<file path="config.mk">
export PLATFORM = asap7
export DESIGN_NAME = rotl_sched
export DESIGN_NICKNAME = d
export VERILOG_FILES = /design/src/rtl/rotl_pkg.sv /design/src/rtl/rotl_core.sv /design/src/rtl/rotl_sched.sv
export SDC_FILE = /design/constraint.sdc
export NUM_CORES = 1
export LEC_CHECK = 0
export BUFFER_PORTS_ARGS = -buffer_cell BUFx2_ASAP7_75t_R
export CORE_ASPECT_RATIO = 0.5
export CORE_MARGIN = 1.5
export CORE_UTILIZATION = 30
export CORNER = WC
export DETAILED_ROUTE_END_ITERATION = 8
export PLACE_DENSITY = 0.61
export SETUP_SLACK_MARGIN = 5.0
export SLEW_MARGIN = 20
export SYNTH_ARGS = -nofsm -noshare
export SYNTH_HDL_FRONTEND = slang
export SYNTH_HIERARCHICAL = 1
export SYNTH_MINIMUM_KEEP_SIZE = 0
export SYNTH_SLANG_ARGS = --single-unit
</file>
<file path="constraint.sdc">
# times in ps, capacitances in fF
create_clock -name clk_i -period 1292 [get_ports clk_i]
set_input_delay 387.6 -clock clk_i [delete_from_list [all_inputs] [get_ports clk_i]]
set_output_delay 387.6 -clock clk_i [all_outputs]
set_load 3 [all_outputs]
</file>
<file path="src/rtl/rotl_pkg.sv">
// Shared types for the round-robin rotate scheduler: FSM states and width helpers.
package rotl_pkg;

  typedef enum logic {
    ROTL_IDLE = 1'b0,
    ROTL_LOCK = 1'b1
  } rotl_sched_state_t;

  function automatic int shift_w(input int d_width);
    return $clog2(d_width);
  endfunction

  function automatic int id_w(input int n_req);
    return $clog2(n_req);
  endfunction

endpackage

</file>
<file path="src/rtl/rotl_core.sv">
// Combinational log-stage left rotator: stage s rotates by 2**s when shift bit s is set.
module rotl_core import rotl_pkg::*; #(
  parameter int D_WIDTH = 64
) (
  input  logic [D_WIDTH-1:0]          data_i,
  input  logic [shift_w(D_WIDTH)-1:0] shift_i,
  output logic [D_WIDTH-1:0]          data_o
);

  localparam int SW = shift_w(D_WIDTH);

  logic [D_WIDTH-1:0] stage [SW+1];

  assign stage[0] = data_i;

  for (genvar s = 0; s < SW; s++) begin : g_stage
    localparam int AMT = 1 << s;
    assign stage[s+1] = shift_i[s] ? {stage[s][D_WIDTH-1-AMT:0], stage[s][D_WIDTH-1 -: AMT]}
                                   : stage[s];
  end

  assign data_o = stage[SW];

endmodule

</file>
<file path="src/rtl/rotl_sched.sv">
// Round-robin scheduler sharing one rotl_core among N_REQ requesters, registered response.
// Define ROTL_SCHED_BURST_EN to let an owner hold the grant for up to MAX_BURST beats.
module rotl_sched import rotl_pkg::*; #(
  parameter int D_WIDTH   = 64,
  parameter int N_REQ     = 4,
  parameter int MAX_BURST = 4
) (
  input  logic                                clk_i,
  input  logic                                rst_i,
  input  logic [N_REQ*D_WIDTH-1:0]            req_data_i,
  input  logic [N_REQ*$clog2(D_WIDTH)-1:0]    req_shift_i,
  input  logic [N_REQ-1:0]                    req_valid_i,
  output logic [N_REQ-1:0]                    req_ready_o,
  output logic [D_WIDTH-1:0]                  rsp_data_o,
  output logic [$clog2(N_REQ)-1:0]            rsp_id_o,
  output logic                                rsp_valid_o,
  input  logic                                rsp_ready_i
);

  localparam int SW = shift_w(D_WIDTH);
  localparam int IW = id_w(N_REQ);

  logic [IW-1:0]      last_q;
  logic [IW-1:0]      rr_idx;
  logic [IW-1:0]      grant_idx;
  logic               rr_found;
  logic               grant_valid;
  logic               out_free;
  logic               accept;
  logic [SW-1:0]      sel_shift;
  logic [D_WIDTH-1:0] sel_data;
  logic [D_WIDTH-1:0] rot_data;

  assign out_free = !rsp_valid_o || rsp_ready_i;
  assign accept   = grant_valid && out_free && !rst_i;

  // Search starts one past the last winner and wraps, so every requester waits at most N_REQ-1 beats.
  always_comb begin
    // NOTE: every always_comb output gets a default first so no path can infer a latch.
    rr_found = 1'b0;
    rr_idx   = '0;
    for (int k = 1; k <= N_REQ; k++) begin
      if (!rr_found && req_valid_i[(int'(last_q) + k) % N_REQ]) begin
        rr_found = 1'b1;
        rr_idx   = IW'((int'(last_q) + k) % N_REQ);
      end
    end
  end

`ifdef ROTL_SCHED_BURST_EN
  localparam int CW = $clog2(MAX_BURST + 1);

  rotl_sched_state_t state_q, state_d;
  logic [CW-1:0]     cnt_q, cnt_d;
  logic [IW-1:0]     owner_q, owner_d;
  logic              owner_hold;

  assign owner_hold  = (state_q == ROTL_LOCK) && req_valid_i[owner_q];
  assign grant_valid = owner_hold || rr_found;
  assign grant_idx   = owner_hold ? owner_q : rr_idx;

  // An owner dropping valid releases the lock in the same cycle; round robin then picks the beat.
  always_comb begin
    state_d = state_q;
    cnt_d   = cnt_q;
    owner_d = owner_q;
    if (accept) begin
      if (owner_hold) begin
        cnt_d = cnt_q + 1'b1;
        if (cnt_d == CW'(MAX_BURST)) state_d = ROTL_IDLE;
      end else begin
        owner_d = rr_idx;
        cnt_d   = CW'(1);
        state_d = (MAX_BURST > 1) ? ROTL_LOCK : ROTL_IDLE;
      end
    end else if (out_free) begin
      state_d = ROTL_IDLE;
    end
  end

  always_ff @(posedge clk_i or posedge rst_i) begin
    if (rst_i) begin
      state_q <= ROTL_IDLE;
      cnt_q   <= '0;
      owner_q <= '0;
    end else begin
      state_q <= state_d;
      cnt_q   <= cnt_d;
      owner_q <= owner_d;
    end
  end
`else
  assign grant_valid = rr_found;
  assign grant_idx   = rr_idx;
`endif

  always_comb begin
    req_ready_o = '0;
    if (accept) req_ready_o[grant_idx] = 1'b1;
  end

  assign sel_data  = req_data_i[grant_idx*D_WIDTH +: D_WIDTH];
  assign sel_shift = req_shift_i[grant_idx*SW +: SW];

  rotl_core #(.D_WIDTH(D_WIDTH)) u_core (
    .data_i  (sel_data),
    .shift_i (sel_shift),
    .data_o  (rot_data)
  );

  // NOTE: state registers use non-blocking assignments so every flop samples pre-edge values.
  always_ff @(posedge clk_i or posedge rst_i) begin
    if (rst_i) begin
      last_q      <= IW'(N_REQ - 1);
      rsp_valid_o <= 1'b0;
      rsp_data_o  <= '0;
      rsp_id_o    <= '0;
    end else begin
      if (accept) last_q <= grant_idx;
      if (out_free) begin
        rsp_valid_o <= accept;
        if (accept) begin
          rsp_data_o <= rot_data;
          rsp_id_o   <= grant_idx;
        end
      end
    end
  end

endmodule

</file>
Yosys cells after proc, flatten, opt, wreduce, memory -nomap -nowiden
Index checks and enable logic that the tools add are counted.
{ "word_totals": {"regBits": 69, "inputBits": 287, "wordCells": 67} }
{ "op_classes": {"n_addsub": 4, "mul": 1, "magnitude_cmp": 6, "n_shift": 2, "mux": 29, "n_bitwise": 4, "n_reduce_logical": 17} }
{ "ops": {"columns": ["cell", "count"], "rows": [
  ["$mux 64", 6],
  ["$shiftx 256x9->64", 1],
  ["$shiftx 24x6->6", 1],
  ["$lt 3x4->1 const B", 4],
  ["$mux 1", 13],
  ["$bmux 1 s2", 4],
  ["$mux 2", 4],
  ["$reduce_or 2->1", 4],
  ["$logic_and 1x1->1", 6],
  ["$logic_not 1->1", 5],
  ["$add 2x1->2 const B", 2],
  ["$add 2x2->2 const B", 2],
  ["$and 1x1->1 const A", 4],
  ["$mul 2x2->4 const B", 1],
  ["$mux 4", 1],
  ["$lt 2x3->1 const B", 1],
  ["$demux 1 s2", 1],
  ["$ge 2x1->1 const B", 1],
  ["$reduce_and 2->1", 1],
  ["$logic_or 1x1->1", 1]
]} }

Logic depth before layout (Yosys ltp)
Gate-level depths: netlist of run 1.
{ "logic_depth": {"word_depth": 24, "ltp_mapped": 17, "ltp_nobuf": 13} }

Cells and area by module
Netlist of run 1, hierarchy kept.
{ "by_module_without_submodules": {"columns": ["module", "n_inst", "cells_each", "area_each_um2", "seq_area_each_um2"], "rows": [
  ["rotl_sched", 1, 706, 90.673, 26.157],
  ["rotl_core", 1, 785, 81.313, 0.000]
]} }

Worst setup path after synthesis of run 1
Ideal clock, no wire load.
{ "synth_timing": {"path_type": "in2out", "start": "in rst_i", "end": "out req_ready_o[0]", "t_arrival_ps": 1004.0, "required_ps": 904.4, "slack_ps": -99.6, "path_stages": 6, "n_path_buf": 2, "path_cell_list": "INVx1 AND2x2 OA21x2 BUFx2 BUFx2 AND3x1"} }
{ "synth_between": {"elab_chain_len": 3} }
{ "synth_rtl": {"columns": ["element", "line", "text"], "rows": [
  ["from (decl)", "rotl_sched.sv:9", "input logic rst_i,"],
  ["$logic_not 1->1 (no line)", null, null],
  ["$logic_and 1x1->1", "rotl_sched.sv:35", "assign accept = grant_valid && out_free && !rst_i;"],
  ["$mux 4", "rotl_sched.sv:99", "if (accept) req_ready_o[grant_idx] = 1'b1;"],
  ["to (decl)", "rotl_sched.sv:13", "output logic [N_REQ-1:0] req_ready_o,"]
]} }
No other way between the ends.

Worst setup path in the final report of run 1
{ "layout_timing": {"start": "in req_valid_i[2]", "end": "reg rsp_data_o[2]"} }
{ "layout_between": {"word_cells_on_any_way": 38} }
{ "layout_lines": {"columns": ["element", "line", "text"], "rows": [
  ["from (decl)", "rotl_sched.sv:12", "input logic [N_REQ-1:0] req_valid_i,"],
  ["$bmux 1 s2", "rotl_sched.sv:43", "if (!rr_found && req_valid_i[(int'(last_q) + k) % N_REQ]) begin"],
  ["$mux 1 (not written as such) (2 in a row)", "rotl_sched.sv:43", null],
  ["$mux 1", "rotl_sched.sv:43", null],
  ["$logic_not 1->1", "rotl_sched.sv:43", null],
  ["$logic_and 1x1->1", "rotl_sched.sv:43", null],
  ["$mux 1", "rotl_sched.sv:43", null],
  ["$logic_not 1->1", "rotl_sched.sv:43", null],
  ["$logic_and 1x1->1", "rotl_sched.sv:43", null],
  ["$mux 1", "rotl_sched.sv:43", null],
  ["$logic_not 1->1", "rotl_sched.sv:43", null],
  ["$logic_and 1x1->1", "rotl_sched.sv:43", null],
  ["$mux 2 (*)", "rotl_sched.sv:43", null],
  ["$mul 2x2->4 (*)", "rotl_sched.sv:103", "assign sel_shift = req_shift_i[grant_idx*SW +: SW];"],
  ["$shiftx 24x6->6 (*)", "rotl_sched.sv:103", null],
  ["net sel_shift[2]", "rotl_sched.sv:30", "logic [SW-1:0] sel_shift;"],
  ["$mux 64 (*) (4 in a row)", "rotl_core.sv:18", "assign stage[s+1] = shift_i[s] ? {stage[s][D_WIDTH-1-AMT:0], stage[s][D_WIDTH-1 -: AMT]}"],
  ["net rot_data[2]", "rotl_sched.sv:32", "logic [D_WIDTH-1:0] rot_data;"],
  ["to (signal assigned)", "rotl_sched.sv:123", "rsp_data_o <= rot_data;"],
  ["to (decl)", "rotl_sched.sv:14", "output logic [D_WIDTH-1:0] rsp_data_o,"]
]} }
The timed path passes the listed nets; every way through them passes the cells marked *. The select of a mux whose other input is x is not followed.
A chain may end at the register's enable or synchronous reset.

==> impl_table.tex, run 1 <==
\begin{tabular}{lr}
\hline
Metric & Value \\
\hline
\multicolumn{2}{l}{\textbf{Global route}} \\
Remaining global-route overflow & 0 \\
Via count of the first global-routing pass & 14806 \\
Pin count of the biggest net entering global routing & 74 \\
Global routing usage summed across all routing layers & 9.69\% \\
Global-route wire length before repair & 8.73 mm \\
\multicolumn{2}{l}{\textbf{Critical path}} \\
Arrival time at the worst endpoint & 1197 ps \\
Critical Path RT & 1337 ps \\
Critical Path Start Type & primary input \\
Worst Reg2Reg Path Length in Cells & 15 \\
Setup crit end kind & flop \\
Peak fanout along the critical path & 41 \\
Worst Path Class, Setup & in2reg \\
\multicolumn{2}{l}{\textbf{Clock network}} \\
Clock-pin transition on the worst setup and hold timing paths & 23 ps \\
Maximum buffer depth of the clock tree & 2 \\
Post-CTS setup buffer count & 0 \\
H-Tree Depth & 3 \\
TritonCTS clock tree & built \\
Count of hold buffers inserted by post-cts repair & 0 \\
Master cell of the clock root buffer & BUFx8 \\
CTS buffer count & 9 \\
Clock Sink Count & 69 \\
Resized cells post-CTS & 0 \\
Worst-skew pair later-pin latency & 77 ps \\
\multicolumn{2}{l}{\textbf{Pwr}} \\
Overall power & 0.985 mW \\
Relative contribution of combinational cells to total power & 86.0\% \\
Net switching power & 0.463 mW \\
Proportion of total power due to net switching & 47.0\% \\
Internal Power & 0.520 mW \\
Total power per unit cell area & 4960 nW/µm² \\
Relative contribution of the clock network to total power & 4.6\% \\
Highest ir drop seen on vdd & 0.00136 V \\
LEAKAGE & 2150 nW \\
Seq pwr share & 9.4\% \\
\multicolumn{2}{l}{\textbf{Detailed routing}} \\
Routed length per instance & 3.15 µm \\
DRC violation total after the first TritonRoute iteration & 649 \\
Vias & 17122 \\
Number of design rule violations left after detail routing & 0 \\
Via count normalized by instance count & 8.63 \\
DR pass1 iterations & 4 \\
Post-detailed-route count of antenna-violating nets & 0 \\
Total Wirelength & 6.26 mm \\
\multicolumn{2}{l}{\textbf{Timing}} \\
RSZ-0062 raised after global routing & false \\
Part of the cycle the worst path needs & 89.2\% \\
F\_max & 0.868 GHz \\
Largest clock skew in the final design & 5.29 ps \\
Count of final max-slew check failures & 0 \\
Worst Tran Pin Value & 233 ps \\
Final-report setup violation count & 0 \\
Hold violation total from the final report & 0 \\
Slew HR & 27.1\% \\
Final worst path period need & 1153 ps \\
Setup TNS after final layout & 0 ps \\
\multicolumn{2}{l}{\textbf{Logic synthesis}} \\
Mean instance size in the synthesized netlist & 0.115 µm² \\
Portion of synthesized cell area occupied by the leading cell type & 15.2\% \\
Biggest area consumer among synthesized cells & DFFASRHQNx1 \\
Total of warnings raised by yosys & 33 \\
Number of cells produced by synthesis & 1491 \\
FF+latch count, synth & 69 \\
Top post-synthesis cells by area & DFFASRHQNx1 15\%, AO33x2 9.0\%, OA211x2 8.7\% \\
Part of the Yosys area used for sequential elements & 15.2\% \\
Total standard cell area after synthesis & 172 µm² \\
Distinct cell type count of the synthesized netlist & 27 \\
\multicolumn{2}{l}{\textbf{Layout}} \\
Most common cell after layout, fill and taps aside & BUFx2 \\
Antenna diode count & 0 \\
Finished Core Util & 35.1\% \\
Commonest cells after routing, fill and taps aside & 366 x BUFx2, 141 x AO21x1, 135 x INVx1, 132 x OR3x1, 129 x OA211x2 \\
P\&R area growth vs syn & 15.5\% \\
Share of layout cells above drive strength 1 & 60.0\% \\
Final-stage net count & 2110 \\
Total of fill cells in the finished design & 2896 \\
\multicolumn{2}{l}{\textbf{Hold path}} \\
Class of the tightest hold or removal check & reg2reg \\
Hold Path Depth & 1 \\
\multicolumn{2}{l}{\textbf{Die}} \\
Number of rows created at floorplan & 62 \\
Initial core utilization & 30.4\% \\
Core Footprint & 566 µm² \\
Top-Level Pins & 358 \\
DIE HEIGHT & 19.9 µm \\
Die Footprint & 735 µm² \\
Width of the die & 36.9 µm \\
\multicolumn{2}{l}{\textbf{Outcome}} \\
Outcome & complete, no violations \\
\multicolumn{2}{l}{\textbf{Place}} \\
GPL Wtd Cong & 0.636 \\
Number of buffer cells added on primary ports & 357 \\
Placed wire-length estimate after detailed placement & 5.10 mm \\
\multicolumn{2}{l}{\textbf{Job}} \\
Max-cap viol count & 0 \\
\hline
\end{tabular}
## critical path, stage by stage
cell	delay (ps)
BUFx2	26
INVx1	15
OA211x2	60
AOI21x1	68
BUFx6f	62
BUFx6f	56
AO21x1	45
OA22x2	42
INVx1	20
AND2x2	77
BUFx3	80
AO33x2	89
OA31x2	42
AOI21x1	19
OR2x2	38
OA21x2	31
## sequential cells by signal, summed over array words and instances, names as in the netlist
signal,flops
last_q,2
rsp_valid_o,1
rsp_id_o,2
rsp_data_o,64
## area by class of cell
type | instances | area (µm²) | share of cell area (%)
clock buffer | 14 | 2.27 | 1.14
inverter | 140 | 6.23 | 3.13
clock inverter | 2 | 0.175 | 0.0881
timing repair buffer | 397 | 30.9 | 15.6
sequential | 69 | 26.2 | 13.2
tap | 156 | 4.55 | 2.29
multi-input combinational | 1137 | 125 | 63.1
tie | 69 | 3.02 | 1.52
## metrics by stage
step	cells	setup WS [ps]	instance area, µm²	hold WS [ps]
floorplan	1559	93.2	175	80.0
detailed placement	1966	83.5	196	84.1
finish	1984	139	199	83.4
CTS	1982	165	198	84.1
global placement	1964	81.8	196	83.6
global route	1984	130	199	88.0
## kinds of logic after synthesis
| group | synth area share [%] |
|---|---|
| AO/OA/AOI/OAI | 46.1 |
| AND/OR/NAND/NOR | 26.8 |
| buffers and inverters | 11.9 |
| flip-flops | 15.2 |
| other | 0.0254 |
## power groups by stage
stage	clock network [mW]	logic [mW]	registers, mW
2_1_floorplan	0	0.709	0.0928
3_3_place_gp	0	0.831	0.0932
3_5_place_dp	0	0.832	0.0934
4_1_cts	0.0458	0.834	0.0922
5_1_grt	0.0476	0.876	0.0931
6_report	0.0456	0.847	0.0921
## layer usage
layer	wire (µm)	global-route usage [%]	share of wire (%)
M2	2000	20.7	32
M3	2710	17.7	43
M4	864	3.85	14
M5	674	5.57	11
M6	12	0	0.19
M7	0	0	0
## cells in the mapped netlist
cell type / instances
AOI21x1: 62
AO33x2: 106
AO221x1: 9
AND3x1: 36
OA31x2: 28
OA22x2: 70
NAND2x1: 65
OR4x1: 1
BUFx6f: 6
AOI221x1: 1
BUFx2: 113
DFFASRHQNx1: 69
AO21x1: 141
OA211x2: 129
BUFx12f: 17
NOR2x1: 9
INVx1: 139
AND2x2: 81
TIEHIx1: 1
AO21x2: 1
OR3x1: 132
OAI21x1: 3
AND2x4: 70
OA21x2: 107
BUFx3: 8
OR2x2: 86
INVx2: 1
## worst paths after layout
kind / startpoint / to / slack, ps
max: req_valid_i[2] / rsp_data_o[2] / 139
min in group asynchronous: rst_i / rsp_data_o[24] / 316
min reg2reg: rsp_id_o[1] / rsp_id_o[1] / 83
max reg2reg: last_q[1] / rsp_data_o[2] / 352
max in group asynchronous: rst_i / last_q[1] / 802
min: rsp_id_o[1] / rsp_id_o[1] / 83
Power figures use the tool's default switching activity.
==> inputs of run 2 (changes only) <==
- BUFFER_PORTS_ARGS: -buffer_cell BUFx2_ASAP7_75t_R -> -buffer_cell BUFx4_ASAP7_75t_R
==> run 2 against run 1 <==
Sequential power about the same. Routed wire length rose by 2.8%. Total power increased by 2.4%. Cell count rose by 0.10%. Critical path type unchanged. Hold slack improved by 1.1 ps. Cell area rose by 5.3%. Register-to-register slack better by 24 ps. Clock-buffer cell count fell by 2. Critical path depth unchanged. Setup slack improved by 23 ps. Utilization rose by 1.9 points. First-iteration DRC count is 3.5% higher.
==> impl_table.tex, run 2 (synthesis results as in run 1) <==
\begin{tabular}{lr}
\hline
Metric & Value \\
\hline
\multicolumn{2}{l}{\textbf{Outcome}} \\
Outcome & complete, no violations (unchanged) \\
\multicolumn{2}{l}{\textbf{Clock network}} \\
Count of hold buffers inserted by post-cts repair & 0 (unchanged) \\
Resized cells post-CTS & 0 (unchanged) \\
Clock-pin transition on the worst setup and hold timing paths & 25 ps (was 23 ps) \\
Master cell of the clock root buffer & BUFx8 (unchanged) \\
Post-CTS setup buffer count & 0 (unchanged) \\
Worst-skew pair later-pin latency & 78 ps (was 77 ps) \\
Clock Sink Count & 69 (unchanged) \\
H-Tree Depth & 3 (unchanged) \\
TritonCTS clock tree & built (unchanged) \\
Maximum buffer depth of the clock tree & 2 (unchanged) \\
CTS buffer count & 9 (unchanged) \\
\multicolumn{2}{l}{\textbf{Layout}} \\
Register with the highest flop count & rsp\_data\_o (unchanged) \\
Finished Core Util & 37.0\% (was 35.1\%) \\
Flip-flop count of the largest register, all copies and words added & 64 (unchanged) \\
Total of fill cells in the finished design & 2903 (was 2896) \\
Most common cell after layout, fill and taps aside & BUFx4 (was BUFx2) \\
Commonest cells after routing, fill and taps aside & 357 x BUFx4, 141 x AO21x1, 135 x INVx1, 132 x OR3x1, 129 x OA211x2 (was 366 x BUFx2, 141 x AO21x1, 135 x INVx1, 132 x OR3x1, 129 x OA211x2) \\
P\&R area growth vs syn & 21.6\% (was 15.5\%) \\
Final-stage net count & 2112 (was 2110) \\
Largest registers & rsp\_data\_o (64), last\_q (2), rsp\_id\_o (2) (unchanged) \\
Antenna diode count & 0 (unchanged) \\
Share of layout cells above drive strength 1 & 60.1\% (was 60.0\%) \\
\multicolumn{2}{l}{\textbf{Die}} \\
Die Footprint & 735 µm² (unchanged) \\
Number of rows created at floorplan & 62 (unchanged) \\
Top-Level Pins & 358 (unchanged) \\
DIE HEIGHT & 19.9 µm (unchanged) \\
Core Footprint & 566 µm² (unchanged) \\
Initial core utilization & 30.4\% (unchanged) \\
Width of the die & 36.9 µm (unchanged) \\
\multicolumn{2}{l}{\textbf{Timing}} \\
Setup TNS after final layout & 0 ps (unchanged) \\
Final-report setup violation count & 0 (unchanged) \\
Part of the cycle the worst path needs & 87.5\% (was 89.2\%) \\
F\_max & 0.885 GHz (was 0.868 GHz) \\
Slew HR & 25.8\% (was 27.1\%) \\
Worst Tran Pin Value & 238 ps (was 233 ps) \\
RSZ-0062 raised after global routing & false (unchanged) \\
Hold violation total from the final report & 0 (unchanged) \\
Largest clock skew in the final design & 5.59 ps (was 5.29 ps) \\
Hold slack final & 84.6 ps (was 83.4 ps) \\
Final WS setup & 162 ps (was 139 ps) \\
Count of final max-slew check failures & 0 (unchanged) \\
Final worst path period need & 1130 ps (was 1153 ps) \\
\multicolumn{2}{l}{\textbf{Pwr}} \\
Proportion of total power due to net switching & 46.3\% (was 47.0\%) \\
Internal Power & 0.539 mW (was 0.520 mW) \\
Relative contribution of the clock network to total power & 4.4\% (was 4.6\%) \\
Overall power & 1.01 mW (was 0.985 mW) \\
Seq pwr share & 9.1\% (was 9.4\%) \\
Highest ir drop seen on vdd & 0.00154 V (was 0.00136 V) \\
Net switching power & 0.467 mW (was 0.463 mW) \\
LEAKAGE & 2400 nW (was 2150 nW) \\
Total power per unit cell area & 4820 nW/µm² (was 4960 nW/µm²) \\
Relative contribution of combinational cells to total power & 86.5\% (was 86.0\%) \\
\multicolumn{2}{l}{\textbf{Global route}} \\
Via count of the first global-routing pass & 14767 (was 14806) \\
GRT M3 Usage & 17.6\% (was 17.7\%) \\
Highest-utilization routing layer at the global route stage & M2 (unchanged) \\
Remaining global-route overflow & 0 (unchanged) \\
Global routing usage on M4 & 4.83\% (was 3.85\%) \\
Global routing usage summed across all routing layers & 9.98\% (was 9.69\%) \\
Global-route wire length before repair & 8.96 mm (was 8.73 mm) \\
Pin count of the biggest net entering global routing & 87 (was 74) \\
Global-route track usage on M2 & 21.0\% (was 20.7\%) \\
\multicolumn{2}{l}{\textbf{Critical path}} \\
Setup slack of the most critical reg-to-reg path & 376 ps (was 352 ps) \\
Setup crit end kind & flop (unchanged) \\
Critical Path Start Type & primary input (unchanged) \\
Worst Path Class, Setup & in2reg (unchanged) \\
Peak fanout along the critical path & 39 (was 41) \\
Arrival time at the worst endpoint & 1176 ps (was 1197 ps) \\
Critical Path RT & 1338 ps (was 1337 ps) \\
\multicolumn{2}{l}{\textbf{Hold path}} \\
Class of the tightest hold or removal check & reg2reg (unchanged) \\
\multicolumn{2}{l}{\textbf{Detailed routing}} \\
Via count normalized by instance count & 8.66 (was 8.63) \\
Post-detailed-route count of antenna-violating nets & 0 (unchanged) \\
Number of design rule violations left after detail routing & 0 (unchanged) \\
Vias & 17197 (was 17122) \\
DR pass1 iterations & 4 (unchanged) \\
Total Wirelength & 6.44 mm (was 6.26 mm) \\
DRC violation total after the first TritonRoute iteration & 672 (was 649) \\
Routed length per instance & 3.24 µm (was 3.15 µm) \\
\multicolumn{2}{l}{\textbf{Place}} \\
Number of buffer cells added on primary ports & 357 (unchanged) \\
Dpl ws & 98.4 ps (was 83.5 ps) \\
GPL Wtd Cong & 0.658 (was 0.636) \\
Placed wire-length estimate after detailed placement & 5.24 mm (was 5.10 mm) \\
\multicolumn{2}{l}{\textbf{Job}} \\
Max-cap viol count & 0 (unchanged) \\
\hline
\end{tabular}
==> run 2: worst paths after layout <==
check	startpoint	to	cells after the start
setup / recovery	req_valid_i[2]	rsp_data_o[29]	16
hold / removal	rsp_id_o[1]	rsp_id_o[1]	1
setup reg to reg	last_q[1]	rsp_data_o[29]	15
hold reg to reg	rsp_id_o[1]	rsp_id_o[1]	1
max in group asynchronous	rst_i	rsp_data_o[34]	3
min in group asynchronous	rst_i	rsp_data_o[59]	2
==> run 2: per-layer routing <==
| metal | vias up | routed length [µm] |
|---|---|---|
| M6 | 2 | 11 |
| M3 | 1598 | 2670 |
| M5 | 10 | 711 |
| M2 | 8973 | 2070 |
| M1 | 6182 | - |
| M7 | - | 2 |
| M4 | 432 | 965 |
==> run 2: final cells by class <==
class / instances / area, µm² / share of cell area [%]
inverter: 140 / 6.23 / 2.98
clock inverter: 4 / 0.365 / 0.174
tie: 69 / 3.02 / 1.44
sequential: 69 / 26.2 / 12.5
multi-input combinational: 1137 / 125 / 59.9
timing repair buffer: 399 / 41.5 / 19.8
tap: 156 / 4.55 / 2.17
clock buffer: 12 / 2.03 / 0.969
==> run 2: critical path, cell delays in order <==
cell and delay, ps:
BUFx4 30, INVx1 15, OA211x2 60, AO21x2 70, BUFx6f 65, AND2x2 48
OA22x2 44, BUFx3 54, BUFx6f 50, BUFx16f 44, OR3x1 59, AO33x2 64
AO221x1 64, AOI21x1 25, OR2x2 40, OA21x2 31
==> run 2: power groups by stage <==
| stage | combinational (mW) | sequential [mW] | clock [mW] |
|---|---|---|---|
| 5_1_grt | 0.900 | 0.0932 | 0.0465 |
| 6_report | 0.872 | 0.0922 | 0.0444 |
| 4_1_cts | 0.858 | 0.0923 | 0.0447 |
| 3_3_place_gp | 0.856 | 0.0932 | 0 |
| 3_5_place_dp | 0.856 | 0.0934 | 0 |
| 2_1_floorplan | 0.709 | 0.0928 | 0 |
==> run 2: metrics by stage <==
stage	instance area [µm²]	std cells
floorplan	175	1559
global placement	206	1966
detailed placement	206	1966
CTS	208	1982
global route	209	1986
finish	209	1986
==> inputs of run 3 (changes only) <==
- CORE_UTILIZATION: 30 -> 48
- PLACE_DENSITY: 0.61 -> 0.84
==> run 3 against run 2 <==
Hold slack gained 0.58 ps. Routed wire length shrank 11%. Largest power group unchanged. Critical path depth down 9. Clock-buffer cell count down 3. Sequential cell count unchanged. Critical path type is now in2out. Critical endpoint is now req_ready_o[1]. Sequential share of layout area increased by 0.16 points.
==> impl_table.tex, run 3 (synthesis results as in run 1) <==
\begin{tabular}{lr}
\hline
Metric & Value \\
\hline
\multicolumn{2}{l}{\textbf{Layout}} \\
Antenna diode count & 0 (unchanged) \\
Count of placed standard cells in the final layout, fillers left out & 1945 (was 1986) \\
Share of layout cells above drive strength 1 & 59.9\% (was 60.1\%) \\
Largest registers & rsp\_data\_o (64), last\_q (2), rsp\_id\_o (2) (unchanged) \\
Finished Core Util & 58.4\% (was 37.0\%) \\
Most common cell after layout, fill and taps aside & BUFx4 (unchanged) \\
Register with the highest flop count & rsp\_data\_o (unchanged) \\
Commonest cells after routing, fill and taps aside & 357 x BUFx4, 141 x AO21x1, 135 x INVx1, 132 x OR3x1, 129 x OA211x2 (unchanged) \\
Flip-flop count of the largest register, all copies and words added & 64 (unchanged) \\
Final-stage net count & 2104 (was 2112) \\
P\&R area growth vs syn & 20.1\% (was 21.6\%) \\
\multicolumn{2}{l}{\textbf{Pwr}} \\
Net switching power & 0.457 mW (was 0.467 mW) \\
Total power per unit cell area & 4790 nW/µm² (was 4820 nW/µm²) \\
Relative contribution of the clock network to total power & 4.2\% (was 4.4\%) \\
Internal Power & 0.531 mW (was 0.539 mW) \\
Seq pwr share & 9.3\% (was 9.1\%) \\
Highest ir drop seen on vdd & 0.00153 V (was 0.00154 V) \\
Overall power & 0.990 mW (was 1.01 mW) \\
LEAKAGE & 2370 nW (was 2400 nW) \\
Relative contribution of combinational cells to total power & 86.5\% (about the same) \\
Proportion of total power due to net switching & 46.1\% (was 46.3\%) \\
\multicolumn{2}{l}{\textbf{Critical path}} \\
Worst Reg2Reg Path Length in Cells & 14 (was 15) \\
Setup slack of the most critical reg-to-reg path & 383 ps (was 376 ps) \\
Worst Path Class, Setup & in2out (was in2reg) \\
Critical Path Start Type & primary input (unchanged) \\
Arrival time at the worst endpoint & 754 ps (was 1176 ps) \\
Ordered cell list for the critical path & BUFx4, INVx1, AO221x1, AO21x2, BUFx5, AND3x1, BUFx4 (was BUFx4, INVx1, OA211x2, AO21x2, BUFx6f, AND2x2, OA22x2, BUFx3, BUFx6f, BUFx16f, OR3x1, AO33x2, AO221x1, AOI21x1, OR2x2, OA21x2) \\
Library cell appearing most often on the critical path & BUFx4 (was BUFx6f) \\
CP max stage delay & 88 ps (was 70 ps) \\
Setup crit end kind & output pin (was flop) \\
Slowest stage cell on the critical path & BUFx5 (was AO21x2) \\
Worst reg2reg endpoint & rsp\_data\_o[36] (was rsp\_data\_o[29]) \\
Critical Path RT & 904 ps (was 1338 ps) \\
Peak fanout along the critical path & 25 (was 39) \\
FF-to-FF Start & last\_q[1] (unchanged) \\
\multicolumn{2}{l}{\textbf{Timing}} \\
RSZ-0062 raised after global routing & false (unchanged) \\
Slew HR & 23.4\% (was 25.8\%) \\
Setup TNS after final layout & 0 ps (unchanged) \\
Final worst path period need & 1142 ps (was 1130 ps) \\
Final-report setup violation count & 0 (unchanged) \\
Part of the cycle the worst path needs & 88.4\% (was 87.5\%) \\
Hold violation total from the final report & 0 (unchanged) \\
Worst Tran Pin Value & 245 ps (was 238 ps) \\
Largest clock skew in the final design & 5.62 ps (was 5.59 ps) \\
F\_max & 0.876 GHz (was 0.885 GHz) \\
Count of final max-slew check failures & 0 (unchanged) \\
\multicolumn{2}{l}{\textbf{Detailed routing}} \\
Total Wirelength & 5.71 mm (was 6.44 mm) \\
DRC violation total after the first TritonRoute iteration & 828 (was 672) \\
Post-detailed-route count of antenna-violating nets & 0 (unchanged) \\
Routed length per instance & 2.94 µm (was 3.24 µm) \\
Via count normalized by instance count & 8.81 (was 8.66) \\
Vias & 17134 (was 17197) \\
DR pass1 iterations & 5 (was 4) \\
M2 wire length & 1.68 mm (was 2.07 mm) \\
Routed wire length on M4 & 1.13 mm (was 965 µm) \\
WL M3 & 2.36 mm (was 2.67 mm) \\
Number of design rule violations left after detail routing & 0 (unchanged) \\
\multicolumn{2}{l}{\textbf{Place}} \\
Number of cells after detailed placement & 1927 (was 1966) \\
GPL Wtd Cong & 0.715 (was 0.658) \\
Placed wire-length estimate after detailed placement & 4.68 mm (was 5.24 mm) \\
Number of buffer cells added on primary ports & 357 (unchanged) \\
\multicolumn{2}{l}{\textbf{Die}} \\
Die Footprint & 488 µm² (was 735 µm²) \\
Core Footprint & 354 µm² (was 566 µm²) \\
Width of the die & 29.8 µm (was 36.9 µm) \\
Top-Level Pins & 358 (unchanged) \\
DIE HEIGHT & 16.4 µm (was 19.9 µm) \\
Number of rows created at floorplan & 49 (was 62) \\
Initial core utilization & 48.6\% (was 30.4\%) \\
\multicolumn{2}{l}{\textbf{Global route}} \\
Global-route wire length before repair & 8.11 mm (was 8.96 mm) \\
Highest-utilization routing layer at the global route stage & M2 (unchanged) \\
Pin count of the biggest net entering global routing & 85 (was 87) \\
GRT M3 Usage & 23.2\% (was 17.6\%) \\
Global routing usage on M4 & 6.78\% (was 4.83\%) \\
Global-route track usage on M2 & 29.0\% (was 21.0\%) \\
Remaining global-route overflow & 0 (unchanged) \\
Global routing usage summed across all routing layers & 13.3\% (was 9.98\%) \\
Via count of the first global-routing pass & 14619 (was 14767) \\
\multicolumn{2}{l}{\textbf{Clock network}} \\
TritonCTS clock tree & built (unchanged) \\
Post-CTS setup buffer count & 0 (unchanged) \\
CTS buffer count & 9 (unchanged) \\
Count of hold buffers inserted by post-cts repair & 0 (unchanged) \\
Maximum buffer depth of the clock tree & 2 (unchanged) \\
H-Tree Depth & 3 (unchanged) \\
Resized cells post-CTS & 0 (unchanged) \\
Worst-skew pair later-pin latency & 77 ps (was 78 ps) \\
Master cell of the clock root buffer & BUFx8 (unchanged) \\
Clock Sink Count & 69 (unchanged) \\
Clock-pin transition on the worst setup and hold timing paths & 26 ps (was 25 ps) \\
\multicolumn{2}{l}{\textbf{Hold path}} \\
Class of the tightest hold or removal check & reg2reg (unchanged) \\
Worst-case hold path end point & rsp\_id\_o[1] (unchanged) \\
Origin of the worst min-delay path & rsp\_id\_o[1] (unchanged) \\
Hold Path Depth & 1 (unchanged) \\
\multicolumn{2}{l}{\textbf{Outcome}} \\
Outcome & complete, no violations (unchanged) \\
\multicolumn{2}{l}{\textbf{Job}} \\
Max-cap viol count & 0 (unchanged) \\
\hline
\end{tabular}
[run 3: cell types whose count changed in the layout (fill, tap and decap cells not counted), sizes merged]
cell / previous run / this run
BUF: 411 / 400
INV: 144 / 147
[run 3: worst max-delay path: cells and delay by family]
family	cells	cell delay (ps)
buffers and inverters	4	185
AOI/OAI and AO/OA	2	129
and+or+nand+nor	1	46
[run 3: area by class of cell]
type	instances	area, µm²
tap	123	3.59
inverter	140	6.23
sequential	69	26.2
clock buffer	9	1.57
clock inverter	7	0.612
multi-input combinational	1137	125
fill	2009	147
timing repair buffer	391	40.0
tie	69	3.02
[run 3: routing by layer]
layer	up-vias	share of wire [%]
M4	452	20
M7	-	0
M2	8567	29
M3	1931	41
M6	0	0.16
M5	18	9.3
M1	6166	-
[run 3: power by group through the flow]
stage	sequential (mW)	clock [mW]	combinational, mW
6_report	0.0922	0.0413	0.856
3_5_place_dp	0.0935	0	0.836
5_1_grt	0.0932	0.0428	0.878
4_1_cts	0.0923	0.0412	0.838
2_1_floorplan	0.0928	0	0.709
3_3_place_gp	0.0931	0	0.832
[run 3: how the worst max path moves through the flow]
stage,startpoint,to,cells after the start
floorplan,rst_i,req_ready_o[0],6
global placement,req_valid_i[2],rsp_data_o[13],14
detailed placement,req_valid_i[2],rsp_data_o[13],14
CTS,req_valid_i[2],req_ready_o[1],7
global route,req_valid_i[2],req_ready_o[1],7
finish,req_valid_i[2],req_ready_o[1],7
[run 3: stage by stage]
stage	worst slack [ps]	cell area, µm²	hold slack (ps)
3_3_place_gp	113	204	84.2
5_1_grt	136	207	87.2
6_report	150	207	85.1
4_1_cts	153	206	84.9
2_1_floorplan	93.2	175	80.0
3_5_place_dp	104	204	85.0
